--- src/rtl/adder_accum_ctrl.sv ---
// adder_accum_ctrl: folds a stream of operand pairs into one sum through a shared 3-input adder
//
// adder ports: a_i, b_i, c_i (width_p) -> sum_o (width_p+2, full unsigned sum)
// adder_accum_ctrl ports:
//   clk_i, reset_i          clock, synchronous active-high reset
//   v_i, ready_o            operand pair handshake
//   a_i, b_i, last_i        operand pair, final-pair marker
//   v_o, yumi_i             result handshake
//   sum_o, count_o          accumulated sum, pairs accepted

module adder #(
    parameter int width_p = 8
) (
    input  logic [width_p-1:0] a_i,
    input  logic [width_p-1:0] b_i,
    input  logic [width_p-1:0] c_i,
    output logic [width_p+1:0] sum_o
);
    assign sum_o = {2'b00, a_i} + {2'b00, b_i} + {2'b00, c_i};
endmodule

module adder_accum_ctrl #(
    parameter int width_p = 4,
    parameter int ops_p = 4,
    localparam int acc_width_lp = width_p + $clog2(2*ops_p),
    localparam int cnt_width_lp = $clog2(ops_p+1)
) (
    input  logic                    clk_i,
    input  logic                    reset_i,
    input  logic                    v_i,
    output logic                    ready_o,
    input  logic [width_p-1:0]      a_i,
    input  logic [width_p-1:0]      b_i,
    input  logic                    last_i,
    output logic                    v_o,
    output logic [acc_width_lp-1:0] sum_o,
    output logic [cnt_width_lp-1:0] count_o,
    input  logic                    yumi_i
);
    typedef enum logic {eAccum, eDone} state_e;
    state_e state_q, state_d;
    logic [acc_width_lp-1:0] acc_q, acc_d;
    logic [cnt_width_lp-1:0] cnt_q, cnt_d;
    logic [acc_width_lp+1:0] add_sum;
    logic fire;
    adder #(.width_p(acc_width_lp)) add_u (
        .a_i  (acc_q),
        .b_i  ({{(acc_width_lp-width_p){1'b0}}, a_i}),
        .c_i  ({{(acc_width_lp-width_p){1'b0}}, b_i}),
        .sum_o(add_sum)
    );
    assign fire = v_i & ready_o;
    assign sum_o = acc_q;
    assign count_o = cnt_q;
    always_comb begin
        state_d = state_q;
        acc_d = acc_q;
        cnt_d = cnt_q;
        ready_o = 1'b0;
        v_o = 1'b0;
        if (state_q == eAccum) begin
            ready_o = 1'b1;
            if (fire) begin
                acc_d = add_sum[acc_width_lp-1:0];
                cnt_d = cnt_q + cnt_width_lp'(1);
                state_d = (cnt_q == cnt_width_lp'(ops_p-1) || last_i) ? eDone : eAccum;
            end
        end else begin
            v_o = 1'b1;
            // yumi clears the result; the next pair waits one cycle
            if (yumi_i) begin
                acc_d = '0;
                cnt_d = '0;
                state_d = eAccum;
            end
        end
    end
    always_ff @(posedge clk_i) begin
        if (reset_i) begin
            state_q <= eAccum;
            acc_q <= '0;
            cnt_q <= '0;
        end else begin
            state_q <= state_d;
            acc_q <= acc_d;
            cnt_q <= cnt_d;
        end
    end
    // the accumulator width guarantees the adder's upper bits stay clear
    always_ff @(posedge clk_i) begin
        if (!reset_i) begin
            assert (!(fire && add_sum[acc_width_lp+1:acc_width_lp] != 2'b00));
            assert (!(ready_o && v_o));
            assert (cnt_q <= cnt_width_lp'(ops_p));
        end
    end
endmodule

--- config.mk ---
export PLATFORM = ihp-sg13g2
export DESIGN_NAME = adder_accum_ctrl
export DESIGN_NICKNAME = d
export VERILOG_FILES = /design/src/rtl/adder_accum_ctrl.sv
export SDC_FILE = /design/constraint.sdc
export NUM_CORES = 1
export LEC_CHECK = 0
export ABC_AREA = 1
export ABC_CLOCK_PERIOD_IN_PS = 1700
export BUFFER_PORTS_ARGS = -buffer_cell sg13g2_buf_2
export CAP_MARGIN = 15
export CORE_AREA = 25 25 88 91
export CTS_BUF_LIST = sg13g2_buf_16
export DETAILED_ROUTE_END_ITERATION = 8
export DIE_AREA = 0 0 113 116
export RECOVER_POWER = 50
export SYNTH_ARGS = -nofsm -noshare
export SYNTH_HDL_FRONTEND = slang
export SYNTH_SLANG_ARGS = --single-unit
--- constraint.sdc ---
create_clock -name clk_i -period 1.7 [get_ports clk_i]
set_clock_uncertainty 0.15 [all_clocks]
set_input_delay 0.255 -clock clk_i [delete_from_list [all_inputs] [get_ports clk_i]]
set_output_delay 0.255 -clock clk_i [all_outputs]
set_load 0.05 [all_outputs]
--- ihp-sg13g2_excerpts/config.mk ---
# From ihp-sg13g2/config.mk (excerpt)
# A value set with ?= is a default, which the design's own settings replace.
export DONT_USE_CELLS += \
sg13g2_lgcp_1 \
sg13g2_sighold \
sg13g2_slgcp_1 \
sg13g2_dfrbp_2
export IO_PLACER_V ?= Metal2
export IO_PLACER_H ?= Metal3
export MIN_ROUTING_LAYER    ?= Metal2
export MAX_ROUTING_LAYER    ?= Metal5
--- ihp-sg13g2_excerpts/tech.lef ---
# From ihp-sg13g2/lef/sg13g2_tech.lef (excerpt)
LAYER Metal2
  TYPE ROUTING ;
  DIRECTION VERTICAL ;
  PITCH 0.48 ;
  WIDTH 0.20 ;
END Metal2
LAYER Metal3
  TYPE ROUTING ;
  DIRECTION HORIZONTAL ;
  PITCH 0.42 ;
  WIDTH 0.20 ;
END Metal3
LAYER Metal4
  TYPE ROUTING ;
  DIRECTION VERTICAL ;
  PITCH 0.48 ;
  WIDTH 0.20 ;
END Metal4
LAYER Metal5
  TYPE ROUTING ;
  DIRECTION HORIZONTAL ;
  PITCH 0.42 ;
  WIDTH 0.20 ;
END Metal5
# From ihp-sg13g2/lef/sg13g2_stdcell.lef (excerpt)
SITE CoreSite
  CLASS CORE ;
  SIZE 0.48 BY 3.78 ;
END CoreSite
--- ihp-sg13g2_excerpts/setRC.tcl ---
# From ihp-sg13g2/setRC.tcl (excerpt)
# Resistance in kohm and capacitance in pF, per um of wire. Final timing uses extracted values instead.
set_layer_rc -layer Metal2 -resistance 2.53519E-03 -capacitance 1.69121E-04
set_layer_rc -layer Metal3 -resistance 1.54329E-03 -capacitance 1.82832E-04
set_layer_rc -layer Metal4 -resistance 6.31424E-04 -capacitance 1.66454E-04
set_layer_rc -layer Metal5 -resistance 6.84051E-04 -capacitance 8.57431E-05
set_wire_rc -signal -resistance 2.07259E-03 -capacitance 1.73072E-04
set_wire_rc -clock -resistance 2.48603E-03 -capacitance 1.44812E-04
--- ihp-sg13g2_excerpts/cells.lib ---
/* Excerpt of the cell library that the flow read, with its values unchanged. Cells: for some kinds
   of gate, the type with the most instances after synthesis (run 1). Some cells of the worst setup
   path after layout (run 1) are included. Delay tables are given for some arcs of that path, cut to
   the rows and columns near its slews and loads. Other cells, attributes and tables are omitted. */
/* ihp-sg13g2/lib/sg13g2_stdcell_typ_1p20V_25C.lib */
library (sg13g2_stdcell_typ_1p20V_25C) {
  delay_model : table_lookup;
  capacitive_load_unit (1,pf);
  leakage_power_unit : "1pW";
  time_unit : "1ns";
  voltage_unit : "1V";
  nom_temperature : 25;
  nom_voltage : 1.2;
  operating_conditions (sg13g2_stdcell_typ_1p20V_25C) {
    process : 1;
    temperature : 25;
    voltage : 1.2;
  }
  lu_table_template (TIMING_DELAY_7x7ds1) {
    variable_1 : input_net_transition;
    variable_2 : total_output_net_capacitance;
  }
  cell (sg13g2_a21oi_1) {
    area : 9.072;
    cell_leakage_power : 114.477;
    pin (Y) {
      direction : "output";
      function : "!((A1*A2)+B1)";
    }
    pin (A1) {
      direction : "input";
      capacitance : 0.00301392;
      rise_capacitance : 0.00298592;
      fall_capacitance : 0.00304192;
    }
    pin (A2) {
      direction : "input";
      capacitance : 0.00304949;
      rise_capacitance : 0.00309582;
      fall_capacitance : 0.00300316;
    }
    pin (B1) {
      direction : "input";
      capacitance : 0.00287829;
      rise_capacitance : 0.0029488;
      fall_capacitance : 0.00280779;
    }
  }
  cell (sg13g2_buf_2) {
    area : 9.072;
    pin (X) {
      direction : "output";
      function : "A";
      timing () {
        related_pin : "A";
        timing_sense : positive_unate;
        timing_type : combinational;
        cell_fall (TIMING_DELAY_7x7ds1) {
          index_1 ("0.0186, 0.0966");
          index_2 ("0.001, 0.0468");
          values ( \
            "0.0610477, 0.122568", \
            "0.0973287, 0.160149" \
          );
        }
      }
    }
    pin (A) {
      direction : "input";
      capacitance : 0.00261926;
      rise_capacitance : 0.002663;
      fall_capacitance : 0.00257552;
    }
  }
  cell (sg13g2_inv_1) {
    area : 5.4432;
    cell_leakage_power : 63.0032;
    pin (Y) {
      direction : "output";
      function : "!(A)";
    }
    pin (A) {
      direction : "input";
      capacitance : 0.00286745;
      rise_capacitance : 0.0029192;
      fall_capacitance : 0.00281571;
    }
  }
  cell (sg13g2_inv_2) {
    area : 7.2576;
    pin (Y) {
      direction : "output";
      function : "!(A)";
      timing () {
        related_pin : "A";
        timing_sense : negative_unate;
        timing_type : combinational;
        cell_rise (TIMING_DELAY_7x7ds1) {
          index_1 ("0.0186, 0.0966, 0.174");
          index_2 ("0.001, 0.0468");
          values ( \
            "0.0178818, 0.0843021", \
            "0.0336635, 0.126716", \
            "0.0413265, 0.160105" \
          );
        }
      }
    }
    pin (A) {
      direction : "input";
      capacitance : 0.00567488;
      rise_capacitance : 0.0057764;
      fall_capacitance : 0.00557335;
    }
  }
  cell (sg13g2_nand2_1) {
    area : 7.2576;
    cell_leakage_power : 81.2456;
    pin (Y) {
      direction : "output";
      function : "!(A*B)";
    }
    pin (A) {
      direction : "input";
      capacitance : 0.00288593;
      rise_capacitance : 0.00292764;
      fall_capacitance : 0.00284422;
    }
    pin (B) {
      direction : "input";
      capacitance : 0.00297812;
      rise_capacitance : 0.00309603;
      fall_capacitance : 0.0028602;
    }
  }
  cell (sg13g2_nand3_1) {
    area : 9.072;
    pin (Y) {
      direction : "output";
      function : "!(A*B*C)";
      timing () {
        related_pin : "B";
        timing_sense : negative_unate;
        timing_type : combinational;
        cell_fall (TIMING_DELAY_7x7ds1) {
          index_1 ("0.0186, 0.0966");
          index_2 ("0.001, 0.0234, 0.039");
          values ( \
            "0.0533148, 0.188643, 0.281644", \
            "0.0793009, 0.223065, 0.316535" \
          );
        }
      }
    }
    pin (A) {
      direction : "input";
      capacitance : 0.00287977;
      rise_capacitance : 0.00291574;
      fall_capacitance : 0.0028438;
    }
    pin (B) {
      direction : "input";
      capacitance : 0.00300949;
      rise_capacitance : 0.00311491;
      fall_capacitance : 0.00290407;
    }
    pin (C) {
      direction : "input";
      capacitance : 0.00297917;
      rise_capacitance : 0.00310025;
      fall_capacitance : 0.00285809;
    }
  }
  cell (sg13g2_nor2_1) {
    area : 7.2576;
    pin (Y) {
      direction : "output";
      function : "!(A+B)";
      timing () {
        related_pin : "B";
        timing_sense : negative_unate;
        timing_type : combinational;
        cell_fall (TIMING_DELAY_7x7ds1) {
          index_1 ("0.0186, 0.0966");
          index_2 ("0.001, 0.0234, 0.039");
          values ( \
            "0.0219387, 0.0737406, 0.108211", \
            "0.0431965, 0.119781, 0.157191" \
          );
        }
      }
    }
    pin (A) {
      direction : "input";
      capacitance : 0.00304068;
      rise_capacitance : 0.00301218;
      fall_capacitance : 0.00306918;
    }
    pin (B) {
      direction : "input";
      capacitance : 0.00291906;
      rise_capacitance : 0.00299277;
      fall_capacitance : 0.00284534;
    }
  }
}
After elaboration in Yosys (flattened, before gate mapping)
Cells that the tools add are included.
{ "word_totals": {"reg_bits": 11} }
{ "classes": {"n_addsub": 3, "n_eq_ne": 2, "muxes": 12, "bitwise_logic": 1, "reduce_logical": 3} }
{ "ops": {"columns": ["operator", "count"], "rows": [
  ["$mux 7", 3],
  ["$add 7x4->7", 2],
  ["$mux 3", 3],
  ["$mux 1", 6],
  ["$add 3x1->3 const B", 1],
  ["$eq 3x2->1 const B", 1],
  ["$ne 2x2->1 const B", 1],
  ["$reduce_and 2->1", 1],
  ["$reduce_bool 2->1", 1],
  ["$and 1x1->1", 1],
  ["$logic_or 1x1->1", 1]
]} }

Longest topological paths before layout
Gate-level depths: netlist (run 1).
{ "depth": {"ltp_word": 5, "ltp_mapped": 14} }

Hierarchy
From an unflattened synthesis (run 1), not the netlist that was laid out.
{ "unflattened": {"hier_cells": 141, "hier_area_um2": 1730.9} }
{ "by_module_without_submodules": {"columns": ["module", "n_inst", "cells_per_inst", "area_each_um2", "seq_area_each_um2"], "rows": [
  ["adder_accum_ctrl", 1, 60, 961.6, 538.9],
  ["adder", 1, 81, 769.3, 0.0]
]} }

Worst setup path after synthesis (run 1)
OpenSTA, ideal clock, no wires.
{ "synth_path": {"path_type": "flip-flop to flip-flop", "start": "register state_q", "end": "register cnt_q[2] (netlist: count_o[2])", "setup_ns": 0.129, "arrival_time_ns": 1.190, "required_time_ns": 1.421, "path_slack_ns": 0.231, "stages_incl_launch_ff": 8, "synth_period_minus_slack_ns": 1.469, "path_cell_list": "dfrbpq_1 -> inv_1 -> nand2_1 -> inv_1 -> a21oi_2 -> nor3_1 -> nor2_1 -> nor3_1"} }
{ "synth_between": {"elab_chain_cells": 4, "word_cells_on_any_way": 6, "classes_between": "eq/ne (1); mux (2); bitwise (1); reduce/logical (2)"} }
{ "synth_lines": {"columns": ["item", "line", "text"], "rows": [
  ["from (decl)", "41", "state_e state_q, state_d;"],
  ["from (signal assigned)", "80", "state_q <= eAccum;"],
  ["from (signal assigned)", "84", "state_q <= state_d;"],
  ["$mux 1", "61", "if (state_q == eAccum) begin"],
  ["named net ready_o", "31", "output logic ready_o,"],
  ["$and 1x1->1", "52", "assign fire = v_i & ready_o;"],
  ["$reduce_bool 2->1 (no line)", null, null],
  ["$reduce_and 2->1 (no line)", null, null],
  ["to (signal assigned)", "86", "cnt_q <= cnt_d;"],
  ["to (decl)", "43", "logic [cnt_width_lp-1:0] cnt_q, cnt_d;"]
]} }
The timed path passes the listed nets, and every way through them passes these cells.
A chain may end at the register's enable or synchronous reset.

Worst setup path after layout (run 1)
{ "layout_path": {"start": "input port b_i[1]", "end": "register acc_q[6] (netlist: sum_o[6])"} }
{ "layout_between": {"elab_chain_cells": 3} }
{ "layout_lines": {"columns": ["item", "line", "text"], "rows": [
  ["from (decl)", "33", "input logic [width_p-1:0] b_i,"],
  ["$add 7x4->7", "19", "assign sum_o = {2'b00, a_i} + {2'b00, b_i} + {2'b00, c_i};"],
  ["$mux 7", "63", "if (fire) begin"],
  ["$mux 7", "61", null],
  ["to (signal assigned)", "81", "acc_q <= '0;"],
  ["to (signal assigned)", "85", "acc_q <= acc_d;"],
  ["to (decl)", "42", "logic [acc_width_lp-1:0] acc_q, acc_d;"]
]} }
Every way passes these cells. The select of a mux whose other input is x is not followed.

The excerpt's cells in the synthesized netlist (run 1)
{ "synth_cell_usage": {"columns": ["cell", "count", "total_area_um2"], "rows": [
  ["nand2_1", 15, 108.9],
  ["a21oi_1", 14, 127.0],
  ["inv_1", 14, 76.2],
  ["nand3_1", 7, 63.5],
  ["nor2_1", 4, 29.0],
  ["inv_2", 2, 14.5],
  ["other types (15)", 49, 943.5],
  ["all cells", 105, 1362.6]
]} }

Cell delays on the worst setup path of the routed design (run 1)
Loads are pin plus wire capacitance. Wire resistance can move a delay away from a plain table lookup.
{ "layout_path_start": {"path_type": "input port to flip-flop", "input_arrival_ns": 0.2550} }
{ "layout_arcs": {"columns": ["cell", "pins", "edges", "input_wire_delay_ns", "in_slew_ns", "load_cap_pF", "cell_delay_ns", "out_arrival_ns"], "rows": [
  ["buf_2", "A to X", "fall to fall", 0.0000, 0.0001, 0.0190, 0.0764, 0.3314],
  ["inv_2", "A to Y", "fall to rise", 0.0003, 0.0404, 0.0088, 0.0348, 0.3665],
  ["nand2_2", "B to Y", "rise to fall", 0.0001, 0.0282, 0.0121, 0.0608, 0.4274],
  ["nand3_1", "A to Y", "fall to rise", 0.0001, 0.0468, 0.0083, 0.0572, 0.4848],
  ["nand3_1", "B to Y", "rise to fall", 0.0000, 0.0582, 0.0164, 0.1622, 0.6470],
  ["o21ai_1", "A1 to Y", "fall to rise", 0.0002, 0.1547, 0.0112, 0.1858, 0.8330],
  ["nand2_1", "A to Y", "rise to fall", 0.0001, 0.1492, 0.0060, 0.0902, 0.9232],
  ["nand2_2", "A to Y", "fall to rise", 0.0000, 0.0659, 0.0140, 0.0546, 0.9779],
  ["nand2_2", "A to Y", "rise to fall", 0.0001, 0.0463, 0.0103, 0.0570, 1.0349],
  ["nand2_2", "A to Y", "fall to rise", 0.0001, 0.0558, 0.0102, 0.0448, 1.0798],
  ["nand2_2", "A to Y", "rise to fall", 0.0001, 0.0468, 0.0098, 0.0562, 1.1360],
  ["nor2_2", "B to Y", "fall to rise", 0.0001, 0.0476, 0.0034, 0.0467, 1.1828],
  ["nor2_1", "B to Y", "rise to fall", 0.0000, 0.0378, 0.0067, 0.0420, 1.2248],
  ["nor2_2", "A to Y", "fall to rise", 0.0001, 0.0368, 0.0029, 0.0508, 1.2756]
]} }
{ "layout_capture": {"arrival_time_ns": 1.2756, "required_time_ns": 1.5508, "path_slack_ns": 0.2751} }

==> results of run 1 <==
per-layer routing:
| layer | part of all wire | wire length [um] | track usage |
|---|---|---|---|
| Metal5 | 0 | 0 | 0 |
| Metal4 | 0.0094 | 26 | 0 |
| Metal3 | 0.49 | 1350 | 0.0580 |
| Metal2 | 0.50 | 1400 | 0.0668 |
layout make-up:
type | instances | share of cell area
multi-input combinational | 77 | 0.407
sequential | 11 | 0.302
timing repair buffer | 25 | 0.115
clock buffer | 3 | 0.0764
inverter | 16 | 0.0509
tie | 11 | 0.0448
clock inverter | 1 | 0.00305
synthesized netlist by cell type:
cell	count	area (um^2)
nand3b_1	1	12.7
o21ai_1	7	63.5
xor2_1	1	14.5
nor3_1	5	45.4
a21oi_1	14	127
nor2_2	2	21.8
nand2b_1	3	27.2
a21o_1	1	12.7
dfrbpq_1	11	539
xnor2_1	3	43.5
a21oi_2	2	29.0
nand2_2	9	98.0
tiehi	1	7.26
nor2b_1	1	9.07
inv_2	2	14.5
nand2_1	15	109
and2_1	1	9.07
nor2_1	4	29.0
nand4_1	1	10.9
inv_1	14	76.2
nand3_1	7	63.5
where the power goes:
group / internal [uW] / switching [uW]
clock network: 258 / 79.9
logic: 55.7 / 116
registers: 380 / 12.3
total: 694 / 209
cells by family after synthesis:
kind of cell / synth area share
compound gates: 0.170
xor+xnor: 0.0426
buf+inv: 0.0666
flops: 0.395
other cells: 0.00533
simple gates: 0.320
critical path, stage by stage:
cell and delay [ns]:
buf_2 0.08, inv_2 0.03, nand2_2 0.06, nand3_1 0.06
nand3_1 0.16, o21ai_1 0.19, nand2_1 0.09, nand2_2 0.05
nand2_2 0.06, nand2_2 0.04, nand2_2 0.06, nor2_2 0.05
nor2_1 0.04, nor2_2 0.05
through the flow:
step / area, um^2 / total power (uW) / utilization / setup WS (ns)
final: 1780 / 902 / 0.444 / 0.275
after global routing: 1780 / 942 / 0.444 / 0.106
after global placement: 1660 / 568 / 0.414 / 0.215
after floorplan: 1440 / 521 / - / 0.231
after CTS: 1800 / 917 / 0.449 / 0.289
after detailed placement: 1660 / 572 / 0.414 / 0.162
sequential cells by signal, indices dropped and copies added (netlist names):
signal,count
count_o,3
state_q,1
sum_o,7
worst min-delay path by stage:
stage               slack, ns        to  startpoint  cells past startpoint
floorplan                0.16  sum_o[1]     reset_i                      1
CTS                      0.16  sum_o[0]    sum_o[0]                      1
finish                   0.15  sum_o[0]    sum_o[0]                      1
global route             0.18  sum_o[0]    sum_o[0]                      1
detailed placement       0.15  sum_o[0]    sum_o[0]                      1
global placement         0.14  sum_o[0]    sum_o[0]                      1
==> impl_metrics.yaml, run 1 <==
place:
  gp_congestion: 0.520
  portBuffers: 24
  place_inst: 140
  dp_hpwl_um: 2420
die:
  core_mm2: 0.00401
  core.rowCount: 17
  die_area_mm2: 0.0131
  initial_core_util: 0.340
  io_pins: 25
  tapCellCount: 0
  die_w_um: 113
  die_y_um: 116
clock_network:
  clock_path_buffers: 2
  cts_root_buf: "buf_16"
  cts.htree.levels: 1
  cts_made_buffers: 3
  hold_buffers: 0
  cts_setup_buffers: 0
  clock-sinks: 11
  cts_resized: 0
  cts_tree: "built"
  clk_pin_slew_ns: 0.02
  insertion_delay_ns: 0.12
cells_and_area:
  regArea_um2: 539
  antenna-diode-count: 0
  fill_cells: 271
  layout.cells.non_filler: 144
  synthToLayoutAreaGrowth_pct: 30.8
  multi_input_area_um2: 726
  fin_nets: 158
  final_cell_mix: "15 x inv_1, 15 x nand2_1, 14 x a21oi_1"
  layout-drive-gt1-share: 0.215
power_and_ir_drop:
  power_leakage_uw: 0.145
  peakVddDrop_mv: 4.41
  p_per_area_mw_per_mm2: 506
run:
  maxCapViolCount: 0
synthesis:
  synth_seq_cells: 11
  syn_inst: 105
  syn-cell-area_mm2: 0.00136
  yosysSeqAreaShare: 0.395
  syn_avg_cell_area_um2: 13.0
  synth_cell_types: 21
  yosys_warnings: 1
setup_path:
  r2r_end: "sum_o[6]"
  r2r_start: "sum_o[0]"
  crit_path_start: "b_i[1]"
  critPathCapture: "sum_o[6]"
  r2r_slack_ns: 0.30
  cp_data_required_time_ns: 1.55
  critPathMaxFanout: 4
  critical_path_class: "in2reg"
  arrival_ns: 1.28
  r2r_cells: 12
  startpoint_type: "input port"
  end_kind: "flop"
sta:
  tightest_slew_ns: 0.237
  final-hold-violation-count: 0
  tns_ns: 0
  holdWs_ns: 0.150
  slew_headroom: 0.905
  period_share: 0.838
  fin_crit_ns: 1.42
  grt_setup_unrepaired: "no"
  setup_viol: 0
  drv_fanout: 0
  final_max_slew_viol_count: 0
  fmax_ghz: 0.702
drt:
  num_vias: 738
  drt_iter0_drc: 26
  antenna_left: 0
  drc_errors: 0
  drt-wirelength-per-cell_um: 19.3
  wl_um: 2780
  viasPerCell: 5.13
  first_pass_iters: 4
global_route:
  gr-total-overflow: 0
  first_global_vias: 779
  grt.total_usage: 0.0311
  grt_first_pass_wirelength_um: 4560
  grt_max_degree: 8
  antenna_found_initial: 0
run_status:
  outcome: "finished, final reports clean"
worst_hold_path:
  holdCritPathClass: "reg2reg"
(Power assumes the default switching activity.)
==> inputs of run 2 (changes only) <==
- ABC_CLOCK_PERIOD_IN_PS: 1700 -> 1300
- clock period: 1.7 -> 1.3 ns (I/O delays scaled with it)
==> impl_metrics.yaml, run 2 (same netlist as run 1, synthesis figures left out) <==
run_status:
  outcome: "finished, final reports clean"
power_and_ir_drop:
  p_per_area_mw_per_mm2: 625
  finalPower_uw: 1220
  peakVddDrop_mv: 6.32
  power_leakage_uw: 0.137
place:
  gp_congestion: 0.520
  dp_hpwl_um: 2530
  pre_cts_slack_ns: -0.0664
  portBuffers: 24
  place_inst: 157
global_route:
  grt.total_usage: 0.0340
  first_global_vias: 823
  gr-total-overflow: 0
  grt_first_pass_wirelength_um: 4890
  antenna_found_initial: 0
  grt_max_degree: 8
clock_network:
  cts_tree: "built"
  insertion_delay_ns: 0.12
  clock-sinks: 11
  clk_pin_slew_ns: 0.02
  cts_made_buffers: 3
  clock_path_buffers: 2
  cts_root_buf: "buf_16"
  cts.htree.levels: 1
setup_path:
  r2r_slack_ns: 0.06
  critPathCapture: "sum_o[5]"
  r2r_cells: 10
  crit_path_start: "b_i[2]"
  r2r_end: "sum_o[5]"
  arrival_ns: 1.08
  critPathMaxFanout: 3
  critical_path_class: "in2reg"
  cp_data_required_time_ns: 1.14
  startpoint_type: "input port"
  end_kind: "flop"
  r2r_start: "sum_o[2]"
sta:
  final-hold-violation-count: 0
  period_share: 0.955
  slew_headroom: 0.910
  holdWs_ns: 0.108
  final_max_slew_viol_count: 0
  setup_viol: 0
  fmax_ghz: 0.805
  tightest_slew_ns: 0.225
  fin_crit_ns: 1.24
  grt_setup_unrepaired: "yes"
  fin_ws_ns: 0.0582
  drv_fanout: 0
die:
  core.rowCount: 17
  io_pins: 25
  tapCellCount: 0
  die_area_mm2: 0.0131
  die_y_um: 116
  die_w_um: 113
  core_mm2: 0.00401
  initial_core_util: 0.340
cells_and_area:
  largest_reg_flops: 7
  fill_cells: 260
  antenna-diode-count: 0
  final_common_cell: "buf_1"
  layout-drive-gt1-share: 0.270
  final_cell_mix: "26 x buf_1, 18 x buf_2, 15 x nand2_1"
  final_core_util: 0.487
  multi_input_area_um2: 729
  synthToLayoutAreaGrowth_pct: 43.3
  fin_nets: 177
  regArea_um2: 546
  layout.cells.non_filler: 163
drt:
  wl_metal4_um: 37
  num_vias: 785
  viasPerCell: 4.82
  drt_iter0_drc: 35
  wl_metal3_um: 1390
  wl_um: 2960
  drc_errors: 0
  metal2_length_um: 1530
  drt-wirelength-per-cell_um: 18.1
  first_pass_iters: 4
  antenna_left: 0
worst_hold_path:
  holdCritPathClass: "in2reg"
run:
  maxCapViolCount: 0
==> run 2: cell type report <==
class / instances / share of cell area
inverters: 16 / 0.0530
flip-flops and latches: 11 / 0.280
tie cells: 11 / 0.0409
repair buffers: 44 / 0.180
clock buffers: 3 / 0.0697
multi-input cells: 77 / 0.374
clock inverters: 1 / 0.00279
==> run 2: report_power, final <==
part           switching, uW  internal, uW  total, uW
Combinational            159          94.1        253
Sequential              17.7           500        518
Clock                    111           338        449
Total                    287           932       1220
==> run 2: how the worst min path moves through the flow <==
stage	start	to	slack (ns)	cells after the start
after floorplan	reset_i	sum_o[1]	0.1	1
after global placement	sum_o[0]	sum_o[0]	0.13	1
after detailed placement	sum_o[0]	sum_o[0]	0.14	1
after CTS	reset_i	sum_o[2]	0.10	2
after global routing	reset_i	sum_o[2]	0.11	2
final	reset_i	sum_o[1]	0.11	2
==> run 2: layer usage <==
metal   GRT usage  part of all wire  vias up
Metal1          -                 -      453
Metal2     0.0791              0.52      321
Metal3     0.0585              0.47       11
Metal4          0             0.013        0
Metal5          0                 0        -
==> run 2: timing repair <==
item / in CTS / in global routing
hold buffers: 0 / 0
gates resized for setup: 0 / 1
setup buffers: 0 / 2
endpoints found under the setup margin: 0 / 3
==> run 2: through the flow <==
step / setup TNS (ns) / instance area (um^2)
floorplan: -0.0259 / 1460
global placement: -0.0697 / 1800
detailed placement: -0.120 / 1800
CTS: 0 / 1950
global route: -0.184 / 1950
finish: 0 / 1950
==> run 2: critical path, cell delays in order <==
cell and delay [ns]:
buf_2 0.06, nand2_1 0.06, nand3_1 0.13, a21oi_1 0.12, o21ai_1 0.10, nand2_1 0.06
nand2_2 0.05, nand2_2 0.04, nand2_2 0.06, nand2_2 0.05, nand3_1 0.08, a21oi_1 0.09
==> inputs of run 3 (changes only) <==
- CAP_MARGIN: 15 -> unset
- PLACE_DENSITY: unset -> 0.7
- SYNTH_HIERARCHICAL: unset -> 1
==> impl_metrics.yaml, run 3 <==
cells_and_area:
  layout.cells.non_filler: 204
  largest_reg_flops: 7
  final_common_cell: "buf_1"
  antenna-diode-count: 0
  layout-drive-gt1-share: 0.201
  final_core_util: 0.584
  final_cell_mix: "37 x buf_1, 26 x nand2_1, 16 x buf_2"
  synthToLayoutAreaGrowth_pct: 43.2
  fin_nets: 218
global_route:
  grt.total_usage: 0.0401
  gr-total-overflow: 0
  grt_first_pass_wirelength_um: 5900
  first_global_vias: 974
  antenna_found_initial: 0
  grt_max_degree: 9
power_and_ir_drop:
  p_comb_frac: 0.371
  pwr-share-seq: 0.353
  p_per_area_mw_per_mm2: 687
  power_switching_uw: 490
  internal_power_uw: 1120
  clockPowerShare: 0.277
  power_leakage_uw: 0.115
  peakVddDrop_mv: 5.86
  p_sw_frac: 0.305
drt:
  first_pass_iters: 4
  drc_errors: 0
  drt_iter0_drc: 49
  antenna_left: 0
  wl_um: 3620
  viasPerCell: 4.59
  drt-wirelength-per-cell_um: 17.7
  num_vias: 937
die:
  die_y_um: 116
  io_pins: 25
  die_area_mm2: 0.0131
  core_mm2: 0.00401
  core.rowCount: 17
  die_w_um: 113
  initial_core_util: 0.408
  tapCellCount: 0
clock_network:
  cts_made_buffers: 3
  cts_tree: "built"
  cts.htree.levels: 1
  insertion_delay_ns: 0.12
  clock_path_buffers: 2
  clock-sinks: 11
  cts_root_buf: "buf_16"
  hold_buffers: 0
  clk_pin_slew_ns: 0.02
worst_hold_path:
  holdCritPathClass: "in2reg"
sta:
  slew_headroom: 0.911
  fin_ws_ns: -0.145
  setup_viol: 3
  fmax_ghz: 0.692
  period_share: 1.11
  holdWs_ns: 0.0861
  final-hold-violation-count: 0
  grt_setup_unrepaired: "yes"
  fin_crit_ns: 1.45
  final_max_slew_viol_count: 0
  tightest_slew_ns: 0.223
  drv_fanout: 0
run:
  maxCapViolCount: 0
run_status:
  violations: "negative setup slack"
  outcome: "complete, but fails checks"
setup_path:
  cpMaxStageDelayCell: "dfrbpq_2"
  path_cells: "xnor2_1 > nand2_1 > nand3_1 > o21ai_1 > nand2_1 > nand2_2 > nand2_2 > nand2_2 > nand2_2 > nand2_2 > xor2_1 > nand2_1 > a21oi_2"
  critical_path_class: "reg2reg"
  cp_data_required_time_ns: 1.15
  startpoint_type: "flop"
  crit_path_max_incr_delay_ns: 0.20
  arrival_ns: 1.29
  end_kind: "flop"
  worst_path_most_repeated_cell: "nand2_2"
  critPathMaxFanout: 6
synthesis:
  syn_avg_cell_area_um2: 12.6
  yosys_warnings: 4
  syn_inst: 130
  syn-cell-area_mm2: 0.00163
place:
  place_inst: 193
  dp_hpwl_um: 2960
  gp_congestion: 0.497
  portBuffers: 24
## run 3: changes by cell type in the layout (fill, tap and decap cells not counted), moves of 7 or more
cell	delta
buf_1	+11
nand2_1	+11
tielo	+8
xor2_1	+8
xnor2_1	+7
## run 3: layer usage
| layer | wire (um) | vias up | part of all wire | global-route usage |
|---|---|---|---|---|
| Metal5 | 0 | - | 0 | 0 |
| Metal4 | 114 | 0 | 0.031 | 0 |
| Metal3 | 1400 | 24 | 0.39 | 0.0582 |
| Metal2 | 2110 | 367 | 0.58 | 0.107 |
| Metal1 | - | 546 | - | - |
## run 3: repair_timing
action / CTS / global route
setup buffers: 5 / 3
resized for setup: 3 / 2
endpoints found under the setup margin: 4 / 5
pin swaps: 6 / 6
gates cloned: 0 / 0
## run 3: worst max-delay path, delay by kind of cell, from the launching register on
family | cells | cell delay [ns]
AND/OR/NAND/NOR | 9 | 0.57
XOR/XNOR | 2 | 0.20
AO/OA/AOI/OAI | 2 | 0.21
flip-flops | 1 | 0.20
## run 3: final timing paths
path,startpoint,to,slack (ns),cells past startpoint
setup / recovery,sum_o[1],sum_o[6],-0.15,13
hold / removal,reset_i,sum_o[0],0.09,2
setup reg to reg,sum_o[1],sum_o[6],-0.15,13
hold reg to reg,count_o[1],count_o[1],0.15,2
## run 3: area by class of cell
class | count | area [um^2]
tie | 19 | 138
multi-input combinational | 101 | 998
sequential | 11 | 548
clock buffer | 3 | 136
timing repair buffer | 53 | 414
clock inverter | 1 | 5.44
inverter | 16 | 102
fill | 239 | 1670
## run 3: per-stage QoR
| step | setup WS [ns] | setup TNS (ns) | power (uW) | instance area, um^2 |
|---|---|---|---|---|
| 6_report | -0.145 | -0.306 | 1610 | 2340 |
| 5_1_grt | -0.236 | -0.730 | 1690 | 2340 |
| 4_1_cts | -0.114 | -0.248 | 1610 | 2340 |
| 3_5_place_dp | -0.235 | -0.675 | 1140 | 2140 |
| 3_3_place_gp | -0.197 | -0.490 | 1120 | 2140 |
| 2_1_floorplan | -0.187 | -0.337 | 985 | 1770 |
## run 3: power groups by stage
| stage | logic [uW] | registers (uW) | clock network (uW) |
|---|---|---|---|
| detailed placement | 571 | 570 | 0 |
| global route | 655 | 571 | 466 |
| floorplan | 326 | 659 | 0 |
| finish | 596 | 567 | 445 |
| CTS | 594 | 567 | 451 |
| global placement | 551 | 567 | 0 |
